<file path="src/rtl/hazard_scoreboard.sv">
// ID-stage hazard detector built on per-register countdown timers.
// Define STATUS_HAZARD_EN to add a CPSR-flag timer with s_upd/cond_use ports.
module hazard_scoreboard #(
  parameter int NUM_REGS  = 16,
  parameter int ADDR_W    = 4,
  parameter int WB_DIST   = 2,
  parameter int LOAD_DIST = 1,
  parameter int CNT_W     = 8
) (
  input  logic              clk,
  input  logic              rst_n,
  input  logic              flush,
  input  logic              id_valid,
  input  logic [ADDR_W-1:0] src1,
  input  logic [ADDR_W-1:0] src2,
  input  logic              is_imm,
  input  logic              is_str,
  input  logic [ADDR_W-1:0] dest,
  input  logic              wb_en,
  input  logic              mem_r_en,
  input  logic              fu_en,
`ifdef STATUS_HAZARD_EN
  input  logic              s_upd,
  input  logic              cond_use,
`endif
  output logic              hazard_detected,
  output logic [CNT_W-1:0]  stall_count,
  output logic [NUM_REGS-1:0] busy_vec
);

  localparam int TW = $clog2(WB_DIST + 1);
  localparam logic [TW-1:0] WB_T = TW'(WB_DIST);
  localparam logic [TW-1:0] LD_T = TW'(LOAD_DIST);

  logic [TW-1:0]         timer_q [NUM_REGS];
  logic [TW-1:0]         timer_d [NUM_REGS];
  logic [CNT_W-1:0]      cnt_q;
  logic [CNT_W-1:0]      cnt_d;
  logic [2**ADDR_W-1:0]  busy_ext;
  logic                  src2_valid;
  logic                  raw_haz;
  logic                  can_issue;
  logic [TW-1:0]         ld_val;

  // A re-issue only ever extends the wait, never shortens it.
  function automatic logic [TW-1:0] nxt(
    input logic [TW-1:0] t,
    input logic          ld,
    input logic [TW-1:0] lv
  );
    logic [TW-1:0] dec;
    dec = (t != '0) ? t - 1'b1 : t;
    return (ld && lv > dec) ? lv : dec;
  endfunction

  always_comb begin
    busy_vec = '0;
    for (int i = 0; i < NUM_REGS; i++)
      busy_vec[i] = (timer_q[i] != '0);
  end

  // Out-of-range addresses map onto zero padding and never stall.
  always_comb begin
    busy_ext = '0;
    busy_ext[NUM_REGS-1:0] = busy_vec;
  end

  assign src2_valid = !is_imm || is_str;

`ifdef STATUS_HAZARD_EN
  logic [TW-1:0] st_q;
  logic [TW-1:0] st_d;

  assign raw_haz = busy_ext[src1]
                || (src2_valid && busy_ext[src2])
                || (cond_use && st_q != '0);
`else
  assign raw_haz = busy_ext[src1]
                || (src2_valid && busy_ext[src2]);
`endif

  assign hazard_detected = !flush && id_valid && raw_haz;
  assign can_issue = id_valid && !hazard_detected && !flush;

  always_comb begin
    ld_val = WB_T;
    if (fu_en)
      ld_val = mem_r_en ? LD_T : '0;
  end

  always_comb begin
    for (int i = 0; i < NUM_REGS; i++) begin
      timer_d[i] = nxt(timer_q[i],
                       can_issue && wb_en && dest == ADDR_W'(i),
                       ld_val);
      if (flush)
        timer_d[i] = '0;
    end
  end

  always_comb begin
    cnt_d = '0;
    if (hazard_detected)
      cnt_d = (cnt_q == '1) ? cnt_q : cnt_q + 1'b1;
  end

  always_ff @(posedge clk or negedge rst_n) begin
    if (!rst_n) begin
      for (int i = 0; i < NUM_REGS; i++)
        timer_q[i] <= '0;
      cnt_q <= '0;
    end else begin
      for (int i = 0; i < NUM_REGS; i++)
        timer_q[i] <= timer_d[i];
      cnt_q <= cnt_d;
    end
  end

`ifdef STATUS_HAZARD_EN
  always_comb begin
    st_d = nxt(st_q, can_issue && s_upd, ld_val);
    if (flush)
      st_d = '0;
  end

  always_ff @(posedge clk or negedge rst_n) begin
    if (!rst_n) st_q <= '0;
    else        st_q <= st_d;
  end
`endif

  assign stall_count = cnt_q;

endmodule

</file>
<file path="config.mk">
export PLATFORM = ihp-sg13g2
export DESIGN_NAME = hazard_scoreboard
export DESIGN_NICKNAME = d
export VERILOG_FILES = /design/src/rtl/hazard_scoreboard.sv
export SDC_FILE = /design/constraint.sdc
export NUM_CORES = 1
export LEC_CHECK = 0
export BUFFER_PORTS_ARGS = -buffer_cell sg13g2_buf_2
export CORE_MARGIN = 30
export CORE_UTILIZATION = 50
export CTS_CLUSTER_SIZE = 5
export DETAILED_ROUTE_END_ITERATION = 7
export PLACE_DENSITY = 0.8
export SLEW_MARGIN = 5
export SYNTH_ARGS = -nofsm -noshare
export SYNTH_HDL_FRONTEND = slang
export SYNTH_SLANG_ARGS = --single-unit
</file>
<file path="constraint.sdc">
create_clock -name clk -period 5.9 [get_ports clk]
set_clock_uncertainty 0.05 [all_clocks]
set_input_delay 1.475 -clock clk [delete_from_list [all_inputs] [get_ports clk]]
set_output_delay 1.475 -clock clk [all_outputs]
set_load 0.02 [all_outputs]
</file>
Word-level counts from Yosys, hierarchy flattened. Index checks and enable logic that the tools add are counted.

Input bits: 21. Output and inout port bits: 25. Logic and storage cells: 185. Register bits after elaboration: 40.

$add $sub $neg: 17. Eq/ne operators: 17. Muxes and demuxes: 56. Order comparisons: 18. Reductions and logical operators: 60.

Operators with widths (count): two-way mux 2 bit (49); logical AND 1 bit (38); == test 4 bit (second input constant) (8); > comparator 2 bit (16); nonzero test 2 bit (16); subtractor 2 x 1 -> 2 bit (second input constant) (16); == test 4 x 3 -> 1 bit (second input constant) (4); two-way mux 8 bit (2); less-than comparator 4 x 5 -> 1 bit (second input constant) (2); adder 8 x 1 -> 8 bit (second input constant) (1); binary-select mux 1 bit (select 4 bit) (2); == test 4 x 2 -> 1 bit (second input constant) (2); == test 8 bit (second input constant) (1); == test 4 x 1 -> 1 bit (second input constant) (1); zero test 4 bit (1); zero test 1 bit (3); two-way mux 1 bit (3); logical OR 1 bit (2); != test 2 bit (second input constant) (1).

Longest topological paths before layout. Gate-level depths: netlist (run 1).

Depth in word-level cells: 14. Mapped depth: 9. Mapped depth without buffers: 8.

Worst setup path before layout (run 1). Ideal clock, no wire load.

Path type: input -> output. From: input port src2[2]. To: output port hazard_detected. Setup slack: 1868 ps. Path buffers: 2. Arrival: 2507 ps. Cell stages on the path: 7. Cell sequence: buf_2 > mux4_1 > a221oi_1 > a21oi_2 > buf_8 > nand2b_2 > inv_1.

Longest elaborated chain between the ends: 5.

Ends and longest elaborated chain: start: declaration (line 15) `input logic [ADDR_W-1:0] src2,`; binary-select mux 1 bit (select 4 bit) (line 79) `|| (src2_valid && busy_ext[src2]);`; two-way mux 1 bit (implied by the code) (line 79); logical AND 1 bit (line 79); logical OR 1 bit (line 79); logical AND 1 bit (line 82) `assign hazard_detected = !flush && id_valid && raw_haz;`; end: declaration (line 26) `output logic hazard_detected,`.

Every way passes these cells. The select of a mux whose other input is x is not followed.

Worst setup path after layout (run 1). Ends and elaborated chain as after synthesis.

==> reports/metrics.yaml, run 1 <==
outcome: "finished clean"
die_area_um2: 24700
tightest_slew_ps: 301
n_fill_cell: 542
crit_arrival_ps: 2460
final_max_slew_viol_count: 0
synth_commonest_cells: "dfrbpq_1, inv_1, nand3_1, nand2_1, o21ai_1"
critPathLaunch: "src2[2]"
total_power_uw: 528
fp-row-count: 25
endpoint_kind: "output pin"
cts_tree: "built"
path_buf_inv: 3
grt_pass1_vias: 2417
die_h_um: 157
synth_comb_area_leader: "simple AND/OR/NAND/NOR gates"
yosys.area.top_type: "dfrbpq_1"
seq_area_frac_synth_pct: 41.6
drive_gt1_share_pct: 15.5
ys.flop_type: "dfrbpq_1"
cp_max_fo: 5
grt-ovfl-total: 0
synthesis.area_um2: 4710
crit_end: "hazard_detected"
irDropWorstVdd_mv: 1.43
port_buffers: 45
avgSynthCellArea_um2: 14.6
setup_violations: 0
fin_util_pct: 57.9
core_area_um2: 9120
clk-insertion-delay-late_ps: 220
crit_family: "compound AO/OA/AOI/OAI gates"
grt_first_pass_wirelength_um: 15300
cpMaxStageDelayCell: "mux4_1"
hold_viol: 0
crit_chain: "buf_2, mux4_1, a221oi_1, a21oi_2, nand2b_2, inv_1, buf_2"
via_per_inst: 6.26
yosys.cell_types.count: 26
die_w_um: 157
fin_nets: 409
grt_max_degree: 9
cts_root_buf: "buf_4"
synthCells: 322
synthTopCellsByArea: "dfrbpq_1, mux2_1, nand3_1"
cpMostUsedCell: "buf_2"
routabilityCongestion: 0.551
drt-initial-drc-count: 186
regToRegEndpoint: "timer_q[4]$_DFF_PN0_"
drc: 0
post-route-period-util_pct: 67.5
synth_compound_area_share_pct: 10.4
ctsResizeCount: 0
crit_required_ps: 4380
start_util_pct: 51.6
reg2regPathDepth: 12
clkTransAtPathRegs_ps: 40
drtPass1Iterations: 4
cts.sinks: 40
postCtsSetupBuffers: 0
htree_levels: 3
wl_metal2_um: 4630
cts-hold-fix-buffers: 0
dr_wl_metal4_um: 508
nWellTaps: 0
yosys_register_bits: 40
routed-wl-metal3_um: 4860
tns_ps: 0
yosys.area_share.xor_xnor_pct: 1.23
via_count: 2416
synth_top_area_share_pct: 41.6
grt_use_total_pct: 5.54
postRouteAntennaNets: 0
drv_fanout: 0
synthMuxAreaShare_pct: 10.9
antenna_found_initial: 0
hpwl_um: 8220
yosys.area_share.simple_pct: 29.5
cpPeakStageDelay_ps: 240
min_path_type: "reg2reg"
routedWlPerCell_um: 25.9
cp_num_cells: 7
relSlewSlack_pct: 88.0
n_antenna_cell: 0
r2r_slack_ps: 3860
critical_path_class: "in2out"
top_layer: "Metal4"
cts-buffers-inserted: 9
yosysWarnings: 1
power.leakage_nw: 255
rsz0062_at_grt: "no"
r2r_start: "timer_q[7]$_DFF_PN0_"
io_pins: 46
clock.fmax_mhz: 251
syn2layout_area_growth_pct: 12.2
wl_um: 10000
cts.path.max_buffers: 2
synth_nets: 343
p_per_area_nw_per_um2: 99.9
start_kind: "input port"
period_minus_slack_ps: 3980
maxCapViolCount: 0
yosys.cell_count.top_type: "dfrbpq_1"
-- cells by family after synthesis --
family,count (synthesis)
AND/OR/NAND/NOR,159
AO/OA/AOI/OAI,50
buffers and inverters,44
flip-flops,40
multiplexers,25
XOR/XNOR,4
-- placed cells by master, fill, tap and decap left out, types with 13 or more instances in the layout --
cell type,instances
a21oi_1,19
nor2_1,22
or2_1,21
mux2_1,22
nor3_1,19
nand3_1,32
buf_2,45
inv_1,33
dfrbpq_1,40
buf_1,21
and2_1,15
o21ai_1,23
nand2_1,23
nor2b_1,13
-- worst register-to-register path, delay by kind of cell, from the launching register on --
| kind | cells | stage delay (ps) |
|---|---|---|
| mux | 2 | 350 |
| flops | 1 | 190 |
| buf+inv | 5 | 760 |
| compound gates | 2 | 210 |
| simple gates | 3 | 360 |
-- routing by layer --
metal   up-vias  GRT usage, %
Metal1     1256             -
Metal2     1087          13.5
Metal3       73          9.18
Metal4        0             0
Metal5        -             0
-- power by group --
| group | internal (mW) | switching, mW |
|---|---|---|
| Combinational | 0.0186 | 0.0286 |
| Sequential | 0.367 | 0.000532 |
| Clock | 0.0558 | 0.0572 |
-- through the flow --
| step | instances | worst slack (ps) | hold WS [ps] | area, um^2 |
|---|---|---|---|---|
| after global placement | 377 | 1960 | 260 | 5150 |
| final | 386 | 1920 | 272 | 5280 |
| after floorplan | 322 | 1870 | 241 | 4710 |
| after global routing | 386 | 1840 | 295 | 5280 |
| after detailed placement | 377 | 1920 | 265 | 5150 |
| after CTS | 386 | 1920 | 277 | 5280 |
-- how the worst min path moves through the flow --
stage                                       to  cells past startpoint                  startpoint  slack [ps]
floorplan                timer_q[19]$_DFF_PN0_                      2       timer_q[18]$_DFF_PN0_         240
global placement         timer_q[19]$_DFF_PN0_                      2       timer_q[18]$_DFF_PN0_         260
detailed placement       timer_q[15]$_DFF_PN0_                      2       timer_q[14]$_DFF_PN0_         260
CTS                      timer_q[15]$_DFF_PN0_                      2       timer_q[14]$_DFF_PN0_         280
global route        stall_count[5]$_DFFE_PN0P_                      2  stall_count[5]$_DFFE_PN0P_         300
finish                   timer_q[27]$_DFF_PN0_                      2       timer_q[26]$_DFF_PN0_         270
-- registers in the layout (all words and copies together), names as in the netlist --
| register | count |
|---|---|
| stall_count | 8 |
| timer_q | 32 |
-- cell type report --
cell class | instances | area (um^2) | share of cell area [%]
clock buffers | 9 | 131 | 2.47
inverters | 33 | 180 | 3.40
multi-input cells | 238 | 2450 | 46.4
flip-flops and latches | 40 | 1960 | 37.1
repair buffers | 66 | 561 | 10.6
Power figures use the tool's default switching activity.
==> run 2: changes to the inputs <==
ABC_AREA = 1   (was unset)
PLACE_DENSITY = 0.82   (was 0.8)
clock period = 3.3 ns   (was 5.9 ns; I/O delays follow)
==> run 2 against run 1 <==
Compared with the run above: via count up 23%; wire length is 18% higher; non-clock buffer count is 4 higher; global-route usage up 0.67 points; clock power is 84% higher; critical endpoint unchanged; largest cell class unchanged; largest power group unchanged.
==> reports/metrics.yaml, run 2 <==
outcome: "finished clean"
hpwl_um: 9780
endpoint_kind: "output pin"
placed_area_um2: 5390
drc: 0
drive_gt1_share_pct: 12.5
top_register: "timer_q"
drtPass1Iterations: 4
synth_commonest_cells: "nand2_1, inv_1, nand3_1, dfrbpq_1, a21oi_1"
drv_fanout: 0
largest_reg_flops: 32
yosys.area.top_type: "dfrbpq_1"
final_cell_mix: "nand2_1, inv_1, nand3_1"
grt_first_pass_wirelength_um: 18300
maxCapViolCount: 0
cts.path.max_buffers: 2
tightest_slew_ps: 227
power.leakage_nw: 283
nWellTaps: 0
yosysWarnings: 1
yosys.cell_types.count: 23
path_buf_inv: 5
critical_path_class: "in2out"
syn2layout_area_growth_pct: 11.3
synthTopCellsByArea: "dfrbpq_1, nand2_1, nand3_1"
cts_tree: "built"
antenna_found_initial: 0
grt_use_total_pct: 6.21
start_kind: "input port"
die_w_um: 160
crit_arrival_ps: 1840
post-route-period-util_pct: 82.4
postRouteAntennaNets: 0
hp-start: "stall_count[0]$_DFFE_PN0P_"
die_h_um: 160
crit_required_ps: 2420
n_antenna_cell: 0
final_cell_area_um2: 5520
cpPeakStageDelay_ps: 140
grt-ovfl-total: 0
ctsResizeCount: 0
clock.fmax_mhz: 368
die_area_um2: 25500
synth_top_area_share_pct: 39.5
routabilityCongestion: 0.496
setup_violations: 0
hold_viol: 0
cts-hold-fix-buffers: 0
via_count: 2975
clk-insertion-delay-late_ps: 230
via_per_inst: 6.29
hold_end: "stall_count[0]$_DFFE_PN0P_"
yosys_register_bits: 40
io_pins: 46
ys.flop_type: "dfrbpq_1"
final_common_cell: "nand2_1"
crit_chain: "buf_2, inv_8, buf_1, nand2_1, nand3_1, nand3_1, a21oi_1, inv_1, nand2_1, a21oi_1, buf_2"
cts.sinks: 40
r2r_slack_ps: 1590
final_max_slew_viol_count: 0
cts_root_buf: "buf_4"
synth_nets: 429
drt-initial-drc-count: 184
min_path_type: "reg2reg"
fp-row-count: 26
reg2regPathDepth: 12
grt_pass1_vias: 2801
rsz0062_at_grt: "no"
fin_util_pct: 56.6
synthCells: 408
cpMaxStageDelayCell: "a21oi_1"
htree_levels: 3
min_path_cells: 1
cts-buffers-inserted: 9
grt_max_degree: 9
start_util_pct: 50.8
core_area_um2: 9770
postCtsSetupBuffers: 0
relSlewSlack_pct: 90.9
clkTransAtPathRegs_ps: 40
cp_max_fo: 8
port_buffers: 45
wl_um: 11800
regToRegEndpoint: "timer_q[22]$_DFF_PN0_"
synthesis.area_um2: 4960
dp.cells: 464
yosys.cell_count.top_type: "nand2_1"
final_cells: 473
irDropWorstVdd_mv: 1.94
fin_hold_ws_ps: 263
crit_family: "buffers and inverters"
fin_nets: 496
period_minus_slack_ps: 2720
r2r_start: "timer_q[25]$_DFF_PN0_"
avgSynthCellArea_um2: 12.2
routedWlPerCell_um: 24.9
p_per_area_nw_per_um2: 172
tns_ps: 0
seq_area_frac_synth_pct: 39.5
run 2: cell count changes after synthesis, moves of 16 or more:
cell     before  now
mux2_1       22    0
or2_1        21    0
a21oi_1      19   38
nand2_1      23  109
nor4_1        0   16
o21ai_1      23    1
nand3_1      32   61
inv_1        33   66
run 2: cells by family (layout without fill, tap and decap cells):
logic type / count (synthesis) / count (layout) / share of synthesized area, %
AOI/OAI and AO/OA: 39 / 39 / 7.13
xor gates and xnor gates: 2 / 2 / 0.585
buffers and inverters: 83 / 148 / 11.3
DFF: 40 / 40 / 39.5
and+or+nand+nor: 244 / 244 / 41.5
run 2: metrics by stage:
step / power [mW] / setup WS [ps]
final: 0.952 / 582
after CTS: 0.955 / 586
after floorplan: 0.718 / 863
after global placement: 0.749 / 620
after global routing: 0.982 / 468
after detailed placement: 0.751 / 592
run 2: final cells by class:
cell class	instances	area, um^2
Sequential cell	40	1960
Inverter	69	399
Timing Repair Buffer	70	590
Clock buffer	9	131
Multi-Input combinational cell	285	2440
Fill cell	583	4240
run 2: layer usage:
layer	wire length [um]	vias to the layer above	GRT usage [%]
Metal1	-	1492	-
Metal2	6210	1322	17.0
Metal3	4600	159	8.62
Metal4	966	2	0.209
Metal5	22	-	0
run 2: how the worst max path moves through the flow:
stage / startpoint / endpoint / slack, ps / cells after the start
CTS: src1[2] / hazard_detected / 590 / 11
global route: src2[2] / hazard_detected / 470 / 11
detailed placement: src1[2] / hazard_detected / 590 / 11
finish: src1[2] / hazard_detected / 580 / 11
global placement: src1[2] / hazard_detected / 620 / 13
floorplan: src1[2] / hazard_detected / 860 / 10
run 2: where the power goes:
part	internal (mW)	switching, mW	total, mW
Sequential	0.656	0.000801	0.657
Clock	0.0999	0.108	0.208
Combinational	0.0287	0.0589	0.0877
Total	0.784	0.168	0.952
==> run 3: changes to the inputs <==
PLACE_DENSITY = 0.79   (was 0.82)
clock period = 2.7 ns   (was 3.3 ns; I/O delays follow)
==> run 3 against run 2 <==
Compared with the run above: cell area down 0.13%; sequential power is 22% higher; cell count is 0.21% lower; non-clock buffer count shrank 1; first-iteration DRC count increased by 21%; register-to-register slack lost 580 ps; clock-buffer cell count is the same; core utilization down 0.074 points; global-route usage is essentially flat; critical path type unchanged; largest power group unchanged.
==> reports/metrics.yaml, run 3 (same netlist as run 2, synthesis figures left out) <==
clock.fmax_mhz: 420
postCtsSetupBuffers: 0
grt_max_degree: 9
power.leakage_nw: 284
drt-initial-drc-count: 223
min_path_cells: 2
critical_path_class: "in2out"
crit_chain: "buf_2, buf_1, inv_4, nand2_1, nand3_1, nand3_1, nand2_1, nand2_1, nand3_1, a21oi_1, buf_2"
endpoint_kind: "output pin"
p_per_area_nw_per_um2: 210
cpPeakStageDelay_ps: 160
cts_tree: "built"
placed_area_um2: 5390
min_path_type: "reg2reg"
regToRegEndpoint: "timer_q[30]$_DFF_PN0_"
routedWlPerCell_um: 24.5
cts-hold-fix-buffers: 0
ctsResizeCount: 0
postRouteAntennaNets: 0
cts.sinks: 40
grt_first_pass_wirelength_um: 18100
r2r_start: "timer_q[27]$_DFF_PN0_"
outcome: "finished clean"
grt-ovfl-total: 0
via_per_inst: 6.20
drtPass1Iterations: 4
hp-start: "stall_count[1]$_DFFE_PN0P_"
total_power_mw: 1.16
die_h_um: 160
period_minus_slack_ps: 2380
cpMaxStageDelayCell: "buf_1"
fin_nets: 495
final_cell_area_um2: 5520
crit_arrival_ps: 1660
syn2layout_area_growth_pct: 11.1
critPathLaunch: "src2[2]"
die_w_um: 160
drc: 0
p_clk_share_pct: 21.5
routabilityCongestion: 0.541
final_cell_mix: "nand2_1, inv_1, nand3_1"
intPower_uw: 959
nWellTaps: 0
dr_wl_metal4_um: 957
port_buffers: 45
dp.cells: 463
fin_hold_ws_ps: 263
start_kind: "input port"
fin_util_pct: 56.5
r2r_slack_ps: 1010
cts_root_buf: "buf_4"
hold_end: "stall_count[1]$_DFFE_PN0P_"
core_area_um2: 9770
crit_family: "buffers and inverters"
wl_um: 11600
hpwl_um: 9580
regArea_um2: 1960
maxCapViolCount: 0
grt_use_total_pct: 6.21
cp_max_fo: 8
grt_pass1_vias: 2815
drive_gt1_share_pct: 12.5
io_pins: 46
final_cells: 472
cts-buffers-inserted: 9
rsz0062_at_grt: "no"
tns_ps: 0
irDropWorstVdd_mv: 1.76
wl_metal2_um: 5900
tightest_slew_ps: 346
antenna_found_initial: 0
via_count: 2926
post-route-period-util_pct: 88.2
p_switching_uw: 202
hold_viol: 0
p_comb_share_pct: 9.3
relSlewSlack_pct: 86.2
cts.path.max_buffers: 2
path_buf_inv: 4
reg2regPathDepth: 12
top_register: "timer_q"
n_antenna_cell: 0
finalWorstSetupSlack_ps: 320
crit_required_ps: 1980
fp-row-count: 26
final_common_cell: "nand2_1"
htree_levels: 3
setup_violations: 0
multi_input_area_um2: 2440
n_fill_cell: 580
start_util_pct: 50.8
final_max_slew_viol_count: 0
die_area_um2: 25500
largest_reg_flops: 32
place_ws_ps: 350
clk-insertion-delay-late_ps: 230
clkTransAtPathRegs_ps: 40
p_seq_share_pct: 69.1
drv_fanout: 0
routed-wl-metal3_um: 4700
swShare_pct: 17.4
[run 3: cell count changes in the layout (fill, tap and decap cells not counted), sizes merged]
cell / change
buf: -1
[run 3: how the worst max path moves through the flow]
stage	endpoint	slack, ps	depth (start not counted)
after CTS	hazard_detected	350	11
after floorplan	hazard_detected	560	10
after global routing	hazard_detected	250	11
after detailed placement	hazard_detected	350	11
final	hazard_detected	320	11
after global placement	hazard_detected	380	13
[run 3: worst register-to-register path, delay by kind of cell, from the launching register on]
| family | cells | stage delay [ps] |
|---|---|---|
| AO/OA/AOI/OAI | 1 | 110 |
| buffers and inverters | 3 | 420 |
| flip-flops | 1 | 200 |
| AND/OR/NAND/NOR | 8 | 780 |
[run 3: power groups by stage]
stage,Sequential [mW],Combinational [mW],Clock (mW)
after floorplan,0.814,0.0645,0
after global placement,0.812,0.104,0
after detailed placement,0.812,0.107,0
after CTS,0.802,0.107,0.258
after global routing,0.802,0.118,0.277
final,0.803,0.108,0.250
[run 3: cell type report]
cell class              count  area share (%)
multi-input cells         285            44.3
flip-flops and latches     40            35.5
repair buffers             69            10.6
inverters                  69            7.24
clock buffers               9            2.37
[run 3: metal layers]
metal / vias up / part of all wire, % / GRT usage, %
Metal1: 1483 / - / -
Metal3: 161 / 41 / 9.19
Metal5: - / 0.23 / 0
Metal4: 4 / 8.3 / 0
Metal2: 1278 / 51 / 16.5
